## config.mk

```make
export PLATFORM = asap7
export DESIGN_NAME = exc_int_ctrl_flat
export DESIGN_NICKNAME = d
export VERILOG_FILES = /design/src/rtl/exc_int_ctrl_if.sv /design/src/rtl/exc_int_ctrl.sv /design/src/flat_wrapper.sv
export SDC_FILE = /design/constraint.sdc
export NUM_CORES = 1
export LEC_CHECK = 0
export ABC_AREA = 1
export BUFFER_PORTS_ARGS = -buffer_cell BUFx4_ASAP7_75t_R
export CORE_ASPECT_RATIO = 1.1
export CORE_MARGIN = 1
export CORE_UTILIZATION = 52
export CORNER = BC
export CTS_CLUSTER_DIAMETER = 8
export DETAILED_ROUTE_END_ITERATION = 8
export GPL_TIMING_DRIVEN = 0
export PLACE_DENSITY = 0.84
export RECOVER_POWER = 50
export SYNTH_ARGS = -nofsm -noshare
export SYNTH_HDL_FRONTEND = slang
export SYNTH_SLANG_ARGS = --single-unit
export TNS_END_PERCENT = 20
```

## constraint.sdc

```tcl
# times in ps, capacitances in fF
create_clock -name clk -period 275 [get_ports clk]
set_input_delay 55 -clock clk [delete_from_list [all_inputs] [get_ports clk]]
set_output_delay 55 -clock clk [all_outputs]
set_load 10 [all_outputs]
```

## src/rtl/exc_int_ctrl_if.sv

```systemverilog
// Exception/interrupt controller bus: core-side strobes and PCs in,
// PC redirection and architectural status (epc, cause, mask, ...) out.
interface exc_int_ctrl_if #(
  parameter int N_IRQ = 4
);
  logic [N_IRQ-1:0] irq;
  logic             exc_pc;
  logic             exc_alu;
  logic [31:0]      pc_cur;
  logic [31:0]      pc_next;
  logic             eret;
  logic             mask_wr;
  logic [N_IRQ-1:0] mask_wdata;
  logic             redirect;
  logic [31:0]      redirect_pc;
  logic [31:0]      epc;
  logic [3:0]       cause;
  logic             kernel;
  logic [N_IRQ-1:0] mask;
  logic [N_IRQ-1:0] pending;

  // Core / testbench side
  modport master (
    output irq, exc_pc, exc_alu, pc_cur, pc_next, eret, mask_wr, mask_wdata,
    input  redirect, redirect_pc, epc, cause, kernel, mask, pending
  );

  // Controller side
  modport slave (
    input  irq, exc_pc, exc_alu, pc_cur, pc_next, eret, mask_wr, mask_wdata,
    output redirect, redirect_pc, epc, cause, kernel, mask, pending
  );
endinterface

```

## src/rtl/exc_int_ctrl.sv

```systemverilog
// Exception / interrupt controller. Two-state (USER/KERNEL) machine that
// redirects the PC in the same cycle an exception, interrupt or return is
// taken, and records epc/cause on the following clock edge.
module exc_int_ctrl #(
  parameter int          N_IRQ      = 4,
  parameter logic [31:0] EXC_VECTOR = 32'h80000008,
  parameter logic [31:0] IRQ_BASE   = 32'h80000010
) (
  input  logic         clk,
  input  logic         reset,
  exc_int_ctrl_if.slave bus
);

  typedef enum logic [0:0] {
    ST_USER   = 1'b0,
    ST_KERNEL = 1'b1
  } state_t;

  state_t           state_r;
  state_t           state_nxt_s;
  logic [31:0]      epc_r;
  logic [31:0]      epc_nxt_s;
  logic [3:0]       cause_r;
  logic [3:0]       cause_nxt_s;
  logic [N_IRQ-1:0] mask_r;
  logic [N_IRQ-1:0] pending_r;
  logic [N_IRQ-1:0] irq_q_r;

  logic [N_IRQ-1:0] rise_s;
  logic [N_IRQ-1:0] hit_s;
  logic [N_IRQ-1:0] clr_s;
  logic [N_IRQ-1:0] pending_nxt_s;
  logic [2:0]       irq_idx_s;
  logic             irq_any_s;
  logic             illegal_s;
  logic             take_exc_s;
  logic             take_irq_s;
  logic             take_ret_s;
  logic [3:0]       exc_code_s;
  logic             redirect_s;
  logic [31:0]      redirect_pc_s;

  assign rise_s    = bus.irq & ~irq_q_r;
  assign hit_s     = pending_r & mask_r;
  // User code stepping from user space into kernel space is illegal.
  assign illegal_s = (state_r == ST_USER) && !bus.pc_cur[31] && bus.pc_next[31];
  // Every take is gated by reset so nothing redirects while reset is held.
  assign take_exc_s = reset && (bus.exc_pc || bus.exc_alu || illegal_s);
  assign take_irq_s = reset && !take_exc_s && (state_r == ST_USER) && irq_any_s;
  assign take_ret_s = reset && !take_exc_s && (state_r == ST_KERNEL) && bus.eret;

  // Lowest-index enabled pending interrupt wins.
  always_comb begin
    irq_idx_s = 3'd0;
    irq_any_s = 1'b0;
    for (int k = N_IRQ - 1; k >= 0; k--) begin
      if (hit_s[k]) begin
        irq_idx_s = 3'(k);
        irq_any_s = 1'b1;
      end else begin
        irq_any_s = irq_any_s;
      end
    end
  end

  // Exception cause priority: illegal > PC overflow > ALU overflow.
  always_comb begin
    exc_code_s = 4'd0;
    if (illegal_s) begin
      exc_code_s = 4'd1;
    end else if (bus.exc_pc) begin
      exc_code_s = 4'd2;
    end else if (bus.exc_alu) begin
      exc_code_s = 4'd3;
    end else begin
      exc_code_s = 4'd0;
    end
  end

  // Next-state, redirect and epc/cause update decisions.
  always_comb begin
    state_nxt_s   = state_r;
    epc_nxt_s     = epc_r;
    cause_nxt_s   = cause_r;
    redirect_s    = 1'b0;
    redirect_pc_s = bus.pc_next;
    if (take_exc_s) begin
      redirect_s    = 1'b1;
      redirect_pc_s = EXC_VECTOR;
      cause_nxt_s   = exc_code_s;
      state_nxt_s   = ST_KERNEL;
      // A nested exception keeps the original return address.
      if (state_r == ST_USER) begin
        epc_nxt_s = bus.pc_cur;
      end else begin
        epc_nxt_s = epc_r;
      end
    end else if (take_irq_s) begin
      redirect_s    = 1'b1;
      redirect_pc_s = IRQ_BASE + {27'd0, irq_idx_s, 2'b00};
      epc_nxt_s     = bus.pc_next;
      cause_nxt_s   = 4'd8 + {1'b0, irq_idx_s};
      state_nxt_s   = ST_KERNEL;
    end else if (take_ret_s) begin
      redirect_s    = 1'b1;
      redirect_pc_s = epc_r;
      cause_nxt_s   = 4'd0;
      state_nxt_s   = ST_USER;
    end else begin
      state_nxt_s = state_r;
    end
  end

  // Clear the taken interrupt; a new rising edge in the same cycle wins.
  always_comb begin
    clr_s = '0;
    for (int k = 0; k < N_IRQ; k++) begin
      clr_s[k] = take_irq_s && (irq_idx_s == 3'(k));
    end
    pending_nxt_s = (pending_r & ~clr_s) | rise_s;
  end

  // State, status and interrupt bookkeeping registers.
  always_ff @(posedge clk or negedge reset) begin
    if (!reset) begin
      state_r   <= ST_USER;
      epc_r     <= 32'd0;
      cause_r   <= 4'd0;
      mask_r    <= '1;
      pending_r <= '0;
      irq_q_r   <= '0;
    end else begin
      state_r   <= state_nxt_s;
      epc_r     <= epc_nxt_s;
      cause_r   <= cause_nxt_s;
      pending_r <= pending_nxt_s;
      irq_q_r   <= bus.irq;
      if (bus.mask_wr) begin
        mask_r <= bus.mask_wdata;
      end else begin
        mask_r <= mask_r;
      end
    end
  end

  assign bus.redirect    = redirect_s;
  assign bus.redirect_pc = redirect_pc_s;
  assign bus.epc         = epc_r;
  assign bus.cause       = cause_r;
  assign bus.kernel      = (state_r == ST_KERNEL);
  assign bus.mask        = mask_r;
  assign bus.pending     = pending_r;

endmodule

```

## src/flat_wrapper.sv

```systemverilog
// flat-port wrapper written by rule: the top's interface ports become plain ports
module exc_int_ctrl_flat 
#(
  parameter int          N_IRQ      = 4,
  parameter logic [31:0] EXC_VECTOR = 32'h80000008,
  parameter logic [31:0] IRQ_BASE   = 32'h80000010
)
  (clk, reset, bus_irq, bus_exc_pc, bus_exc_alu, bus_pc_cur, bus_pc_next, bus_eret, bus_mask_wr, bus_mask_wdata, bus_redirect, bus_redirect_pc, bus_epc, bus_cause, bus_kernel, bus_mask, bus_pending);
  exc_int_ctrl_if #(.N_IRQ(N_IRQ)) bus_i ();
  input  logic clk;
  input  logic reset;
  input wire logic [$bits(bus_i.irq)-1:0] bus_irq;
  input wire logic [$bits(bus_i.exc_pc)-1:0] bus_exc_pc;
  input wire logic [$bits(bus_i.exc_alu)-1:0] bus_exc_alu;
  input wire logic [$bits(bus_i.pc_cur)-1:0] bus_pc_cur;
  input wire logic [$bits(bus_i.pc_next)-1:0] bus_pc_next;
  input wire logic [$bits(bus_i.eret)-1:0] bus_eret;
  input wire logic [$bits(bus_i.mask_wr)-1:0] bus_mask_wr;
  input wire logic [$bits(bus_i.mask_wdata)-1:0] bus_mask_wdata;
  output wire logic [$bits(bus_i.redirect)-1:0] bus_redirect;
  output wire logic [$bits(bus_i.redirect_pc)-1:0] bus_redirect_pc;
  output wire logic [$bits(bus_i.epc)-1:0] bus_epc;
  output wire logic [$bits(bus_i.cause)-1:0] bus_cause;
  output wire logic [$bits(bus_i.kernel)-1:0] bus_kernel;
  output wire logic [$bits(bus_i.mask)-1:0] bus_mask;
  output wire logic [$bits(bus_i.pending)-1:0] bus_pending;
  assign bus_i.irq = bus_irq;
  assign bus_i.exc_pc = bus_exc_pc;
  assign bus_i.exc_alu = bus_exc_alu;
  assign bus_i.pc_cur = bus_pc_cur;
  assign bus_i.pc_next = bus_pc_next;
  assign bus_i.eret = bus_eret;
  assign bus_i.mask_wr = bus_mask_wr;
  assign bus_i.mask_wdata = bus_mask_wdata;
  assign bus_redirect = bus_i.redirect;
  assign bus_redirect_pc = bus_i.redirect_pc;
  assign bus_epc = bus_i.epc;
  assign bus_cause = bus_i.cause;
  assign bus_kernel = bus_i.kernel;
  assign bus_mask = bus_i.mask;
  assign bus_pending = bus_i.pending;
  exc_int_ctrl #(.N_IRQ(N_IRQ), .EXC_VECTOR(EXC_VECTOR), .IRQ_BASE(IRQ_BASE)) u_core (.clk(clk), .reset(reset), .bus(bus_i));
endmodule
```

==> metrics.txt, run 1 <==
vias in the first global route between 4000 and 5000; CP Class flip-flop to output pin; RR Startpoint u_core.bus.kernel; DRT iter0 DRCs between 50 and 60; static leakage 49.55 nW; number of synthesized register bits 48; CTS Buf Count 5; worst-margin pin slew slightly below 90 ps; Top Ports 156; YS warnings 1; area leader, netlist DFFASRHQNx1; Vias about 4700; Starting Density a little over half; PwrDens 17230 nW/um^2; Die ar. approximately 150 sq um; Port Buffer Count roughly 150; Commonest cells post-synth NAND2x1, INVx1, OAI21x1, DFFASRHQNx1, AND3x1; final std cells w/o fill approximately 800; crit-path max cell delay 45 ps; DPL Wire Length approximately 1100 um; crit path capture type output pin; share of post-route cells with drive strength above 1 a little under a third; nature of the critical path startpoint flip-flop; Post-Syn Instances approximately 490; Max IR drop VDD 0.007156 V; setup_tns -843.2 ps; routability cong. around 0.54; Worst Setup SP u_core.bus.kernel; Vias/cell ~6.0; outcome complete, but fails checks; asr flop ratio synth 100.0%; DR WL/cell 1.737 um; post-route setup slack -29.34 ps; fin crit share 110.7%; detailed-route DRC error count 0; worst path arrival time roughly 250 ps; worst-path cell chain BUFx6f -> NAND2x2 -> OAI21x1 -> NOR2x2 -> INVx2 -> NOR2x2 -> BUFx6f -> NAND2x2 -> AND3x1 -> BUFx6f; Post-Route Skew ~4.7 ps; critical path data required time approximately 220 ps; Tmin final around 300 ps; Die Ht ~13 um; FF-to-FF End u_core.bus.epc[14]; final WL 1360 um; cell mode on critical path BUFx6f; gr usage total 11.38%; worst skew pair latency around 46 ps; most common cell in the netlist NAND2x1; failing checks negative setup slack; first-pass GRT wire length 2235 um; final hold violations 0; worst slew margin relative to its limit between 70 and 80%; min-delay worst type primary input to asynchronous set/reset pin; CP Max Fanout 7; Post-Syn Area around 56 sq um; largest net degree at the start of global routing 53; Setup crit end bus_redirect_pc[6]; final count of pins violating max slew 0; clock sinks 48; CTS Hold Bufs 0; Max clock buf depth 2; final setup vio count 33; antenna fix cells 0; average footprint of a synthesized cell about 0.12 sq um; ANT nets after route 0; Unique masters post-synth 24; R2R Setup Slk ~59 ps; crit path max-delay cell type DFFASRHQNx1; clk slew on worst S/H paths between 20 and 25 ps; post-synthesis sequential area ratio 32.45%; CP bufs+invs 4; R2R cell count 10; f_max roughly 3300 MHz; top-area cell type share of the netlist area 32.45%; Core Box Area ~110 sq um; GRT overflow 0; DIE WIDTH 11.90 um; Synth area leaders DFFASRHQNx1, NAND2x1, OAI21x1; TritonRoute pass-1 iters 3; # Max-Cap Violations 0; Post-synth top flop DFFASRHQNx1; fin nets 780; stages on the worst setup path 10; Max H-tree Level 2; Area growth syn-to-layout 43.47%; CTS tree done; RSZ-0062 raised after global routing true; Root Buffer BUFx4; kind of cell adding the most delay to the critical path simple AND/OR/NAND/NOR gates; num rows 40; dpl cells roughly 770
## logic make-up after synthesis
kind of cell           count (synthesis)  synth area share [%]
AOI/OAI and AO/OA                     88                 18.12
buffers and inverters                117                 12.25
DFF                                   48                 32.45
other                                  2                0.1560
and+or+nand+nor                      230                 37.03
## stage by stage
stage                     setup WS, ps  power, mW  hold WS, ps  utilization, %  instance area (sq um)
after floorplan                  16.16     0.9949        29.21               -                  58.13
after global placement          -62.91      1.221        38.16           71.68                  76.08
after detailed placement        -67.93      1.229        38.53           71.68                  76.08
after CTS                       -30.53      1.402        11.51           75.89                  80.55
after global routing            -38.45      1.428        9.646           75.80                  80.45
final                           -29.34      1.386        7.956           75.80                  80.45
## power breakdown
part           internal [mW]  switching (mW)
Clock                 0.0522          0.0968
Combinational          0.289           0.562
Sequential             0.330          0.0557
## layout by cell type, fill, tap and decap left out
cell         instances
OR3x1                1
BUFx3                8
BUFx6f              49
AND3x1              26
INVx3                2
TIEHIx1             48
INVx2                2
AND3x2               2
NOR2x2               3
NAND3x1              4
AOI21x1              4
INVx5                2
BUFx2               22
NAND2x2              9
OR4x1                1
AND2x2               1
TIELOx1              1
AO21x1               6
BUFx12f              3
NOR2x1              18
DFFASRHQNx1         48
OAI21x1             74
AO31x2               1
INVx1               84
BUFx4              113
OA21x2               3
NAND2x1            164
BUFx4f               3
NAND3x2              1
## what timing repair did
action	CTS	global route
cloned	3	0
pin swaps	15	10
setup buffers	6	1
setup endpoints to repair	33	33
gates resized for setup	104	4
## final cells by class
cell class                 instances  area [sq um]
multi-input combinational        318         31.52
buffer                            30         3.805
tie                               49         2.143
inverter                          87         3.864
timing repair buffer             163         17.80
tap                               80         2.333
fill                             596         25.69
sequential                        48         18.20
clock inverter                     3        0.2770
clock buffer                       5        0.5103
## sequential cells by signal, summed over array words and instances, names as in the netlist
register / count
u_core.irq_q_r: 4
u_core.bus.pending: 4
u_core.bus.cause: 3
u_core.bus.mask: 4
u_core.bus.epc: 32
u_core.bus.kernel: 1
## how the worst min path moves through the flow
| stage | startpoint | endpoint | depth (start not counted) |
|---|---|---|---|
| final | reset | u_core.bus.epc[26] | 1 |
| after CTS | bus_irq[1] | u_core.irq_q_r[1] | 1 |
| after global routing | reset | u_core.bus.epc[18] | 1 |
| after floorplan | reset | u_core.bus.mask[0] | 0 |
| after global placement | u_core.bus.cause[3] | u_core.bus.cause[3] | 1 |
| after detailed placement | u_core.bus.cause[3] | u_core.bus.cause[3] | 1 |
## layer usage
layer	share of wire [%]	wire length [um]	global-route usage (%)	up-vias
M5	5.4	73	3.687	0
M4	9.6	130	3.035	94
M3	53	717	25.43	313
M7	0	0	0	-
M6	0	0	0	0
M1	-	-	-	1844
M2	32	437	22.96	2416
(Power assumes the default switching activity.)
==> run 2, diff against run 1 <==
--- a/config.mk
+++ b/config.mk
@@ -16,6 +16,7 @@
 export GPL_TIMING_DRIVEN = 0
 export PLACE_DENSITY = 0.84
 export RECOVER_POWER = 50
+export SKIP_LAST_GASP = 1
 export SYNTH_ARGS = -nofsm -noshare
 export SYNTH_HDL_FRONTEND = slang
 export SYNTH_SLANG_ARGS = --single-unit
==> metrics.txt, run 2 (synthesized netlist as in run 1, its figures left out) <==
nature of the critical path startpoint flip-flop (unchanged); RR Startpoint u_core.bus.mask[0] (was u_core.bus.kernel); gr usage total 11.34% (was 11.38%); static leakage 49.12 nW (was 49.55 nW); Starting Density 52.83% (unchanged); DPL Wire Length 1078 um (unchanged); most frequent cells in the layout NAND2x1, BUFx4, INVx1, OAI21x1 (was NAND2x1, BUFx4, INVx1, OAI21x1, BUFx6f); routability cong. 0.5402 (unchanged); first-pass GRT wire length 2227 um (was 2235 um); R2R Setup Slk 61 ps (was 59 ps); CTS Buf Count 5 (unchanged); FF-to-FF End u_core.bus.epc[3] (was u_core.bus.epc[14]); largest net degree at the start of global routing 53 (unchanged); worst slew margin relative to its limit 69.85% (was 72.49%); final hold violations 0 (unchanged); worst-margin pin slew 96.46 ps (was 88.04 ps); antenna fix cells 0 (unchanged); final count of pins violating max slew 0 (unchanged); final WL 1368 um (was 1360 um); CP Max Fanout 7 (unchanged); crit-path max cell delay 45 ps (about the same); cell mode on critical path BUFx6f (unchanged); share of post-route cells with drive strength above 1 32.11% (was 31.86%); CP Class flip-flop to output pin (unchanged); PwrDens 17260 nW/um^2 (was 17230 nW/um^2); clock sinks 48 (unchanged); worst path arrival time 250 ps (was 249 ps); Die Ht 12.89 um (unchanged); Root Buffer BUFx4 (unchanged); CP bufs+invs 4 (unchanged); post-route setup slack -29.52 ps (was -29.34 ps); vias in the first global route 4831 (was 4859); GRT overflow 0 (unchanged); failing checks negative setup slack (unchanged); RSZ-0062 raised after global routing true (unchanged); worst skew pair latency 46 ps (about the same); Die ar. 153.4 sq um (unchanged); Top Ports 156 (unchanged); Max H-tree Level 2 (unchanged); Vias 4652 (was 4667); most common cell after layout, fill and taps aside NAND2x1 (unchanged); fin crit share 110.7% (about the same); kind of cell adding the most delay to the critical path simple AND/OR/NAND/NOR gates (unchanged); Port Buffer Count 153 (unchanged); DR WL/cell 1.738 um (was 1.737 um); pre-CTS setup slack -67.93 ps (unchanged); fin nets 784 (was 780); Tmin final 304.5 ps (was 304.3 ps); final setup vio count 33 (unchanged); Vias/cell 5.911 (was 5.960); CTS tree done (unchanged); # Max-Cap Violations 0 (unchanged); f_max 3284 MHz (was 3286 MHz); outcome complete, but fails checks (unchanged); TritonRoute pass-1 iters 3 (unchanged); ANT nets after route 0 (unchanged); critical path data required time 220 ps (about the same); num rows 40 (unchanged); DIE WIDTH 11.90 um (unchanged); Area growth syn-to-layout 42.93% (was 43.47%); max reg flops 32 (unchanged); crit path max-delay cell type DFFASRHQNx1 (unchanged); Post-Route Skew 4.642 ps (was 4.677 ps); Min Hold Slack 6.573 ps (was 7.956 ps); worst-path cell chain BUFx6f -> NAND2x2 -> OAI21x1 -> NOR2x2 -> INVx2 -> NOR2x2 -> BUFx6f -> NAND2x2 -> AND3x1 -> BUFx6f (unchanged); R2R cell count 8 (was 10); crit path capture type output pin (unchanged); detailed-route DRC error count 0 (unchanged); clk slew on worst S/H paths 22 ps (about the same); Max IR drop VDD 0.007089 V (was 0.007156 V); Max clock buf depth 2 (unchanged); Core Box Area 106.1 sq um (unchanged); DRT iter0 DRCs 55 (was 52); min-delay worst type primary input to asynchronous set/reset pin (unchanged)
[run 2: changes by cell type in the layout (fill, tap and decap cells not counted), sizes merged]
cell / before / now
BUF: 198 / 202
[run 2: how the worst max path moves through the flow]
stage | from | to | cells past startpoint
4_1_cts | u_core.bus.kernel | bus_redirect_pc[5] | 10
3_3_place_gp | reset | bus_redirect_pc[15] | 9
2_1_floorplan | bus_exc_pc | bus_redirect_pc[27] | 7
3_5_place_dp | reset | bus_redirect_pc[15] | 9
6_report | u_core.bus.kernel | bus_redirect_pc[5] | 10
5_1_grt | u_core.bus.kernel | bus_redirect_pc[10] | 10
[run 2: power by group]
group          internal [mW]  total, mW  switching [mW]
logic                  0.287      0.847           0.560
clock network         0.0523      0.150          0.0975
registers              0.330      0.387          0.0565
[run 2: layout make-up]
type,instances,area (sq um)
inverter,87,3.864
tap,80,2.333
fill,600,26.00
multi-input combinational,318,31.39
buffer,30,3.732
tie,49,2.143
timing repair buffer,167,17.70
sequential,48,18.20
clock inverter,3,0.2770
clock buffer,5,0.5103
[run 2: layer usage]
| layer | part of all wire, % | wire length [um] | vias up | global-route usage [%] |
|---|---|---|---|---|
| M7 | 0 | 0 | - | 0 |
| M6 | 0 | 0 | 0 | 0 |
| M5 | 5.3 | 73 | 0 | 3.714 |
| M4 | 9.1 | 125 | 95 | 3.009 |
| M3 | 52 | 716 | 289 | 25.29 |
| M2 | 33 | 453 | 2415 | 22.93 |
| M1 | - | - | 1853 | - |
[run 2: timing repair]
item                       in CTS  in global routing
cloned                          3                  0
setup buffers                   6                  5
setup endpoints to repair      33                 33
pin swaps                       6                  3
resized for setup              79                  6
hold buffers                    0                  0
[run 2: worst register-to-register path, delay by kind of cell (launching register included)]
kind | cells | stage delay, ps
AOI/OAI and AO/OA | 1 | 18
DFF | 1 | 57
and+or+nand+nor | 6 | 104
buffers and inverters | 1 | 22
[run 2: through the flow]
| step | cells | power, mW | utilization, % | instance area, sq um | TNS, ps |
|---|---|---|---|---|---|
| CTS | 782 | 1.394 | 75.11 | 79.72 | -937.4 |
| global placement | 765 | 1.221 | 71.68 | 76.08 | -1839 |
| floorplan | 532 | 0.9949 | - | 58.13 | 0 |
| global route | 787 | 1.425 | 75.51 | 80.15 | -1152 |
| detailed placement | 765 | 1.229 | 71.68 | 76.08 | -2010 |
| finish | 787 | 1.384 | 75.51 | 80.15 | -901.5 |
==> run 3, diff against run 2 <==
--- a/config.mk
+++ b/config.mk
@@ -15,7 +15,6 @@
 export DETAILED_ROUTE_END_ITERATION = 8
 export GPL_TIMING_DRIVEN = 0
 export PLACE_DENSITY = 0.84
-export RECOVER_POWER = 50
 export SKIP_LAST_GASP = 1
 export SYNTH_ARGS = -nofsm -noshare
 export SYNTH_HDL_FRONTEND = slang
==> metrics.txt, run 3 (synthesized netlist as in run 1, its figures left out) <==
Sw Ratio 51.32% (was 51.62%); crit path capture type output pin (unchanged); routability cong. 0.5402 (unchanged); final standard cell area without fillers 80.42 sq um (was 80.15 sq um); Final Power 1.392 mW (was 1.384 mW); RR Startpoint u_core.bus.mask[0] (unchanged); Post-DP Area 76.08 sq um (unchanged); DR WL/cell 1.737 um (was 1.738 um); Cell Int Power 0.6777 mW (was 0.6694 mW); Min Hold Slack 6.572 ps (was 6.573 ps); final WL 1367 um (was 1368 um); CTS tree done (unchanged); R2R Setup Slk 62 ps (was 61 ps); Vias 4654 (was 4652); min-delay worst type primary input to asynchronous set/reset pin (unchanged); largest net degree at the start of global routing 53 (unchanged); vias in the first global route 4831 (unchanged); DRT iter0 DRCs 55 (unchanged); # Max-Cap Violations 0 (unchanged); Logic pwr share 61.5% (was 61.2%); PwrDens 17310 nW/um^2 (was 17260 nW/um^2); RSZ-0062 raised after global routing true (unchanged); outcome complete, but fails checks (unchanged); failing checks negative setup slack (unchanged); f_max 3284 MHz (about the same); CTS Hold Bufs 0 (unchanged); final setup vio count 33 (unchanged); nature of the critical path startpoint flip-flop (unchanged); Area growth syn-to-layout 43.42% (was 42.93%); final std cells w/o fill 787 (unchanged); critical path data required time 220 ps (about the same); CTS Buf Count 5 (unchanged); DPL Wire Length 1078 um (unchanged); TritonRoute pass-1 iters 3 (unchanged); num rows 40 (unchanged); FF-to-FF End u_core.bus.epc[3] (unchanged); Max clock buf depth 2 (unchanged); antenna fix cells 0 (unchanged); ANT nets after route 0 (unchanged); CP Max Fanout 7 (unchanged); dpl cells 765 (unchanged); Root Buffer BUFx4 (unchanged); share of post-route cells with drive strength above 1 32.11% (unchanged); max reg flops 32 (unchanged); gr usage total 11.34% (unchanged); post-route setup slack -29.55 ps (was -29.52 ps); sequential cell fraction of total power 27.8% (was 27.9%); Starting Density 52.83% (unchanged); Port Buffer Count 153 (unchanged); Vias/cell 5.914 (was 5.911); most common cell after layout, fill and taps aside NAND2x1 (unchanged); final count of pins violating max slew 0 (unchanged); clk slew on worst S/H paths 22 ps (about the same); worst path arrival time 250 ps (about the same); DIE WIDTH 11.90 um (unchanged); static leakage 49.48 nW (was 49.12 nW); CP Class flip-flop to output pin (unchanged); net load switching power 0.7143 mW (about the same); detailed-route DRC error count 0 (unchanged); most frequent cells in the layout NAND2x1, BUFx4, INVx1, OAI21x1 (unchanged); worst skew pair latency 46 ps (about the same); clock power share 10.8% (about the same); Die Ht 12.89 um (unchanged); R2R cell count 8 (unchanged); first-pass GRT wire length 2227 um (unchanged); GRT overflow 0 (unchanged); post-layout util 75.77% (was 75.51%); Max H-tree Level 2 (unchanged); Core Box Area 106.1 sq um (unchanged); Top Ports 156 (unchanged); worst-margin pin slew 96.44 ps (was 96.46 ps); Die ar. 153.4 sq um (unchanged); clock sinks 48 (unchanged); Tmin final 304.6 ps (was 304.5 ps); Max IR drop VDD 0.007149 V (was 0.007089 V); fin crit share 110.7% (about the same); final hold violations 0 (unchanged); Post-Route Skew 4.641 ps (was 4.642 ps); fin nets 784 (unchanged); worst slew margin relative to its limit 69.86% (was 69.85%)
run 3: changes by cell type in the layout (fill, tap and decap cells not counted):
cell	delta
BUFx4	+9
BUFx3	+1
BUFx2	-10
run 3: critical path, stage by stage, from the launching register on:
cell         delay, ps
DFFASRHQNx1         45
BUFx6f              17
NAND2x2              6
OAI21x1             17
NOR2x2              16
INVx2               10
NOR2x2              18
BUFx6f              22
NAND2x2              9
AND3x1              21
BUFx6f              17
run 3: power by group through the flow:
| stage | registers (mW) | clock network [mW] | logic, mW |
|---|---|---|---|
| after CTS | 0.385 | 0.151 | 0.857 |
| after floorplan | 0.385 | 0 | 0.610 |
| after global routing | 0.392 | 0.158 | 0.883 |
| final | 0.387 | 0.150 | 0.856 |
| after global placement | 0.388 | 0 | 0.832 |
| after detailed placement | 0.390 | 0 | 0.839 |
run 3: what timing repair did:
| action | CTS | global route |
|---|---|---|
| pin swaps | 6 | 3 |
| gates cloned | 3 | 0 |
| setup buffers | 6 | 5 |
| resized for setup | 79 | 6 |
| setup endpoints to repair | 33 | 33 |
run 3: worst max path at each step:
stage | startpoint | end | slack [ps] | cells after the start
2_1_floorplan | bus_exc_pc | bus_redirect_pc[27] | 16 | 7
3_3_place_gp | reset | bus_redirect_pc[15] | -63 | 9
3_5_place_dp | reset | bus_redirect_pc[15] | -68 | 9
4_1_cts | u_core.bus.kernel | bus_redirect_pc[5] | -31 | 10
5_1_grt | u_core.bus.kernel | bus_redirect_pc[10] | -38 | 10
6_report | u_core.bus.kernel | bus_redirect_pc[5] | -30 | 10
run 3: final cells by class:
class                           instances  area (sq um)
Fill cell                             594         25.72
Timing Repair Buffer                  167         17.98
Multi-Input combinational cell        318         31.39
Tap cell                               80         2.333
Clock buffer                            5        0.5103
Sequential cell                        48         18.20
Inverter                               87         3.864
Tie cell                               49         2.143
Clock inverter                          3        0.2770
Buffer                                 30         3.732
run 3: per-stage QoR:
| step | TNS (ps) | setup WS [ps] |
|---|---|---|
| global placement | -1839 | -62.91 |
| global route | -1149 | -37.96 |
| detailed placement | -2010 | -67.93 |
| finish | -898.8 | -29.55 |
| floorplan | 0 | 16.16 |
| CTS | -937.4 | -30.97 |
run 3: metal layers:
layer | global-route usage (%) | up-vias | part of all wire [%] | routed length (um)
M1 | - | 1853 | - | -
M2 | 22.93 | 2415 | 33 | 453
M3 | 25.29 | 291 | 52 | 716
M4 | 3.009 | 95 | 9.1 | 125
M5 | 3.714 | 0 | 5.3 | 72
M6 | 0 | 0 | 0 | 0
M7 | 0 | - | 0 | 0
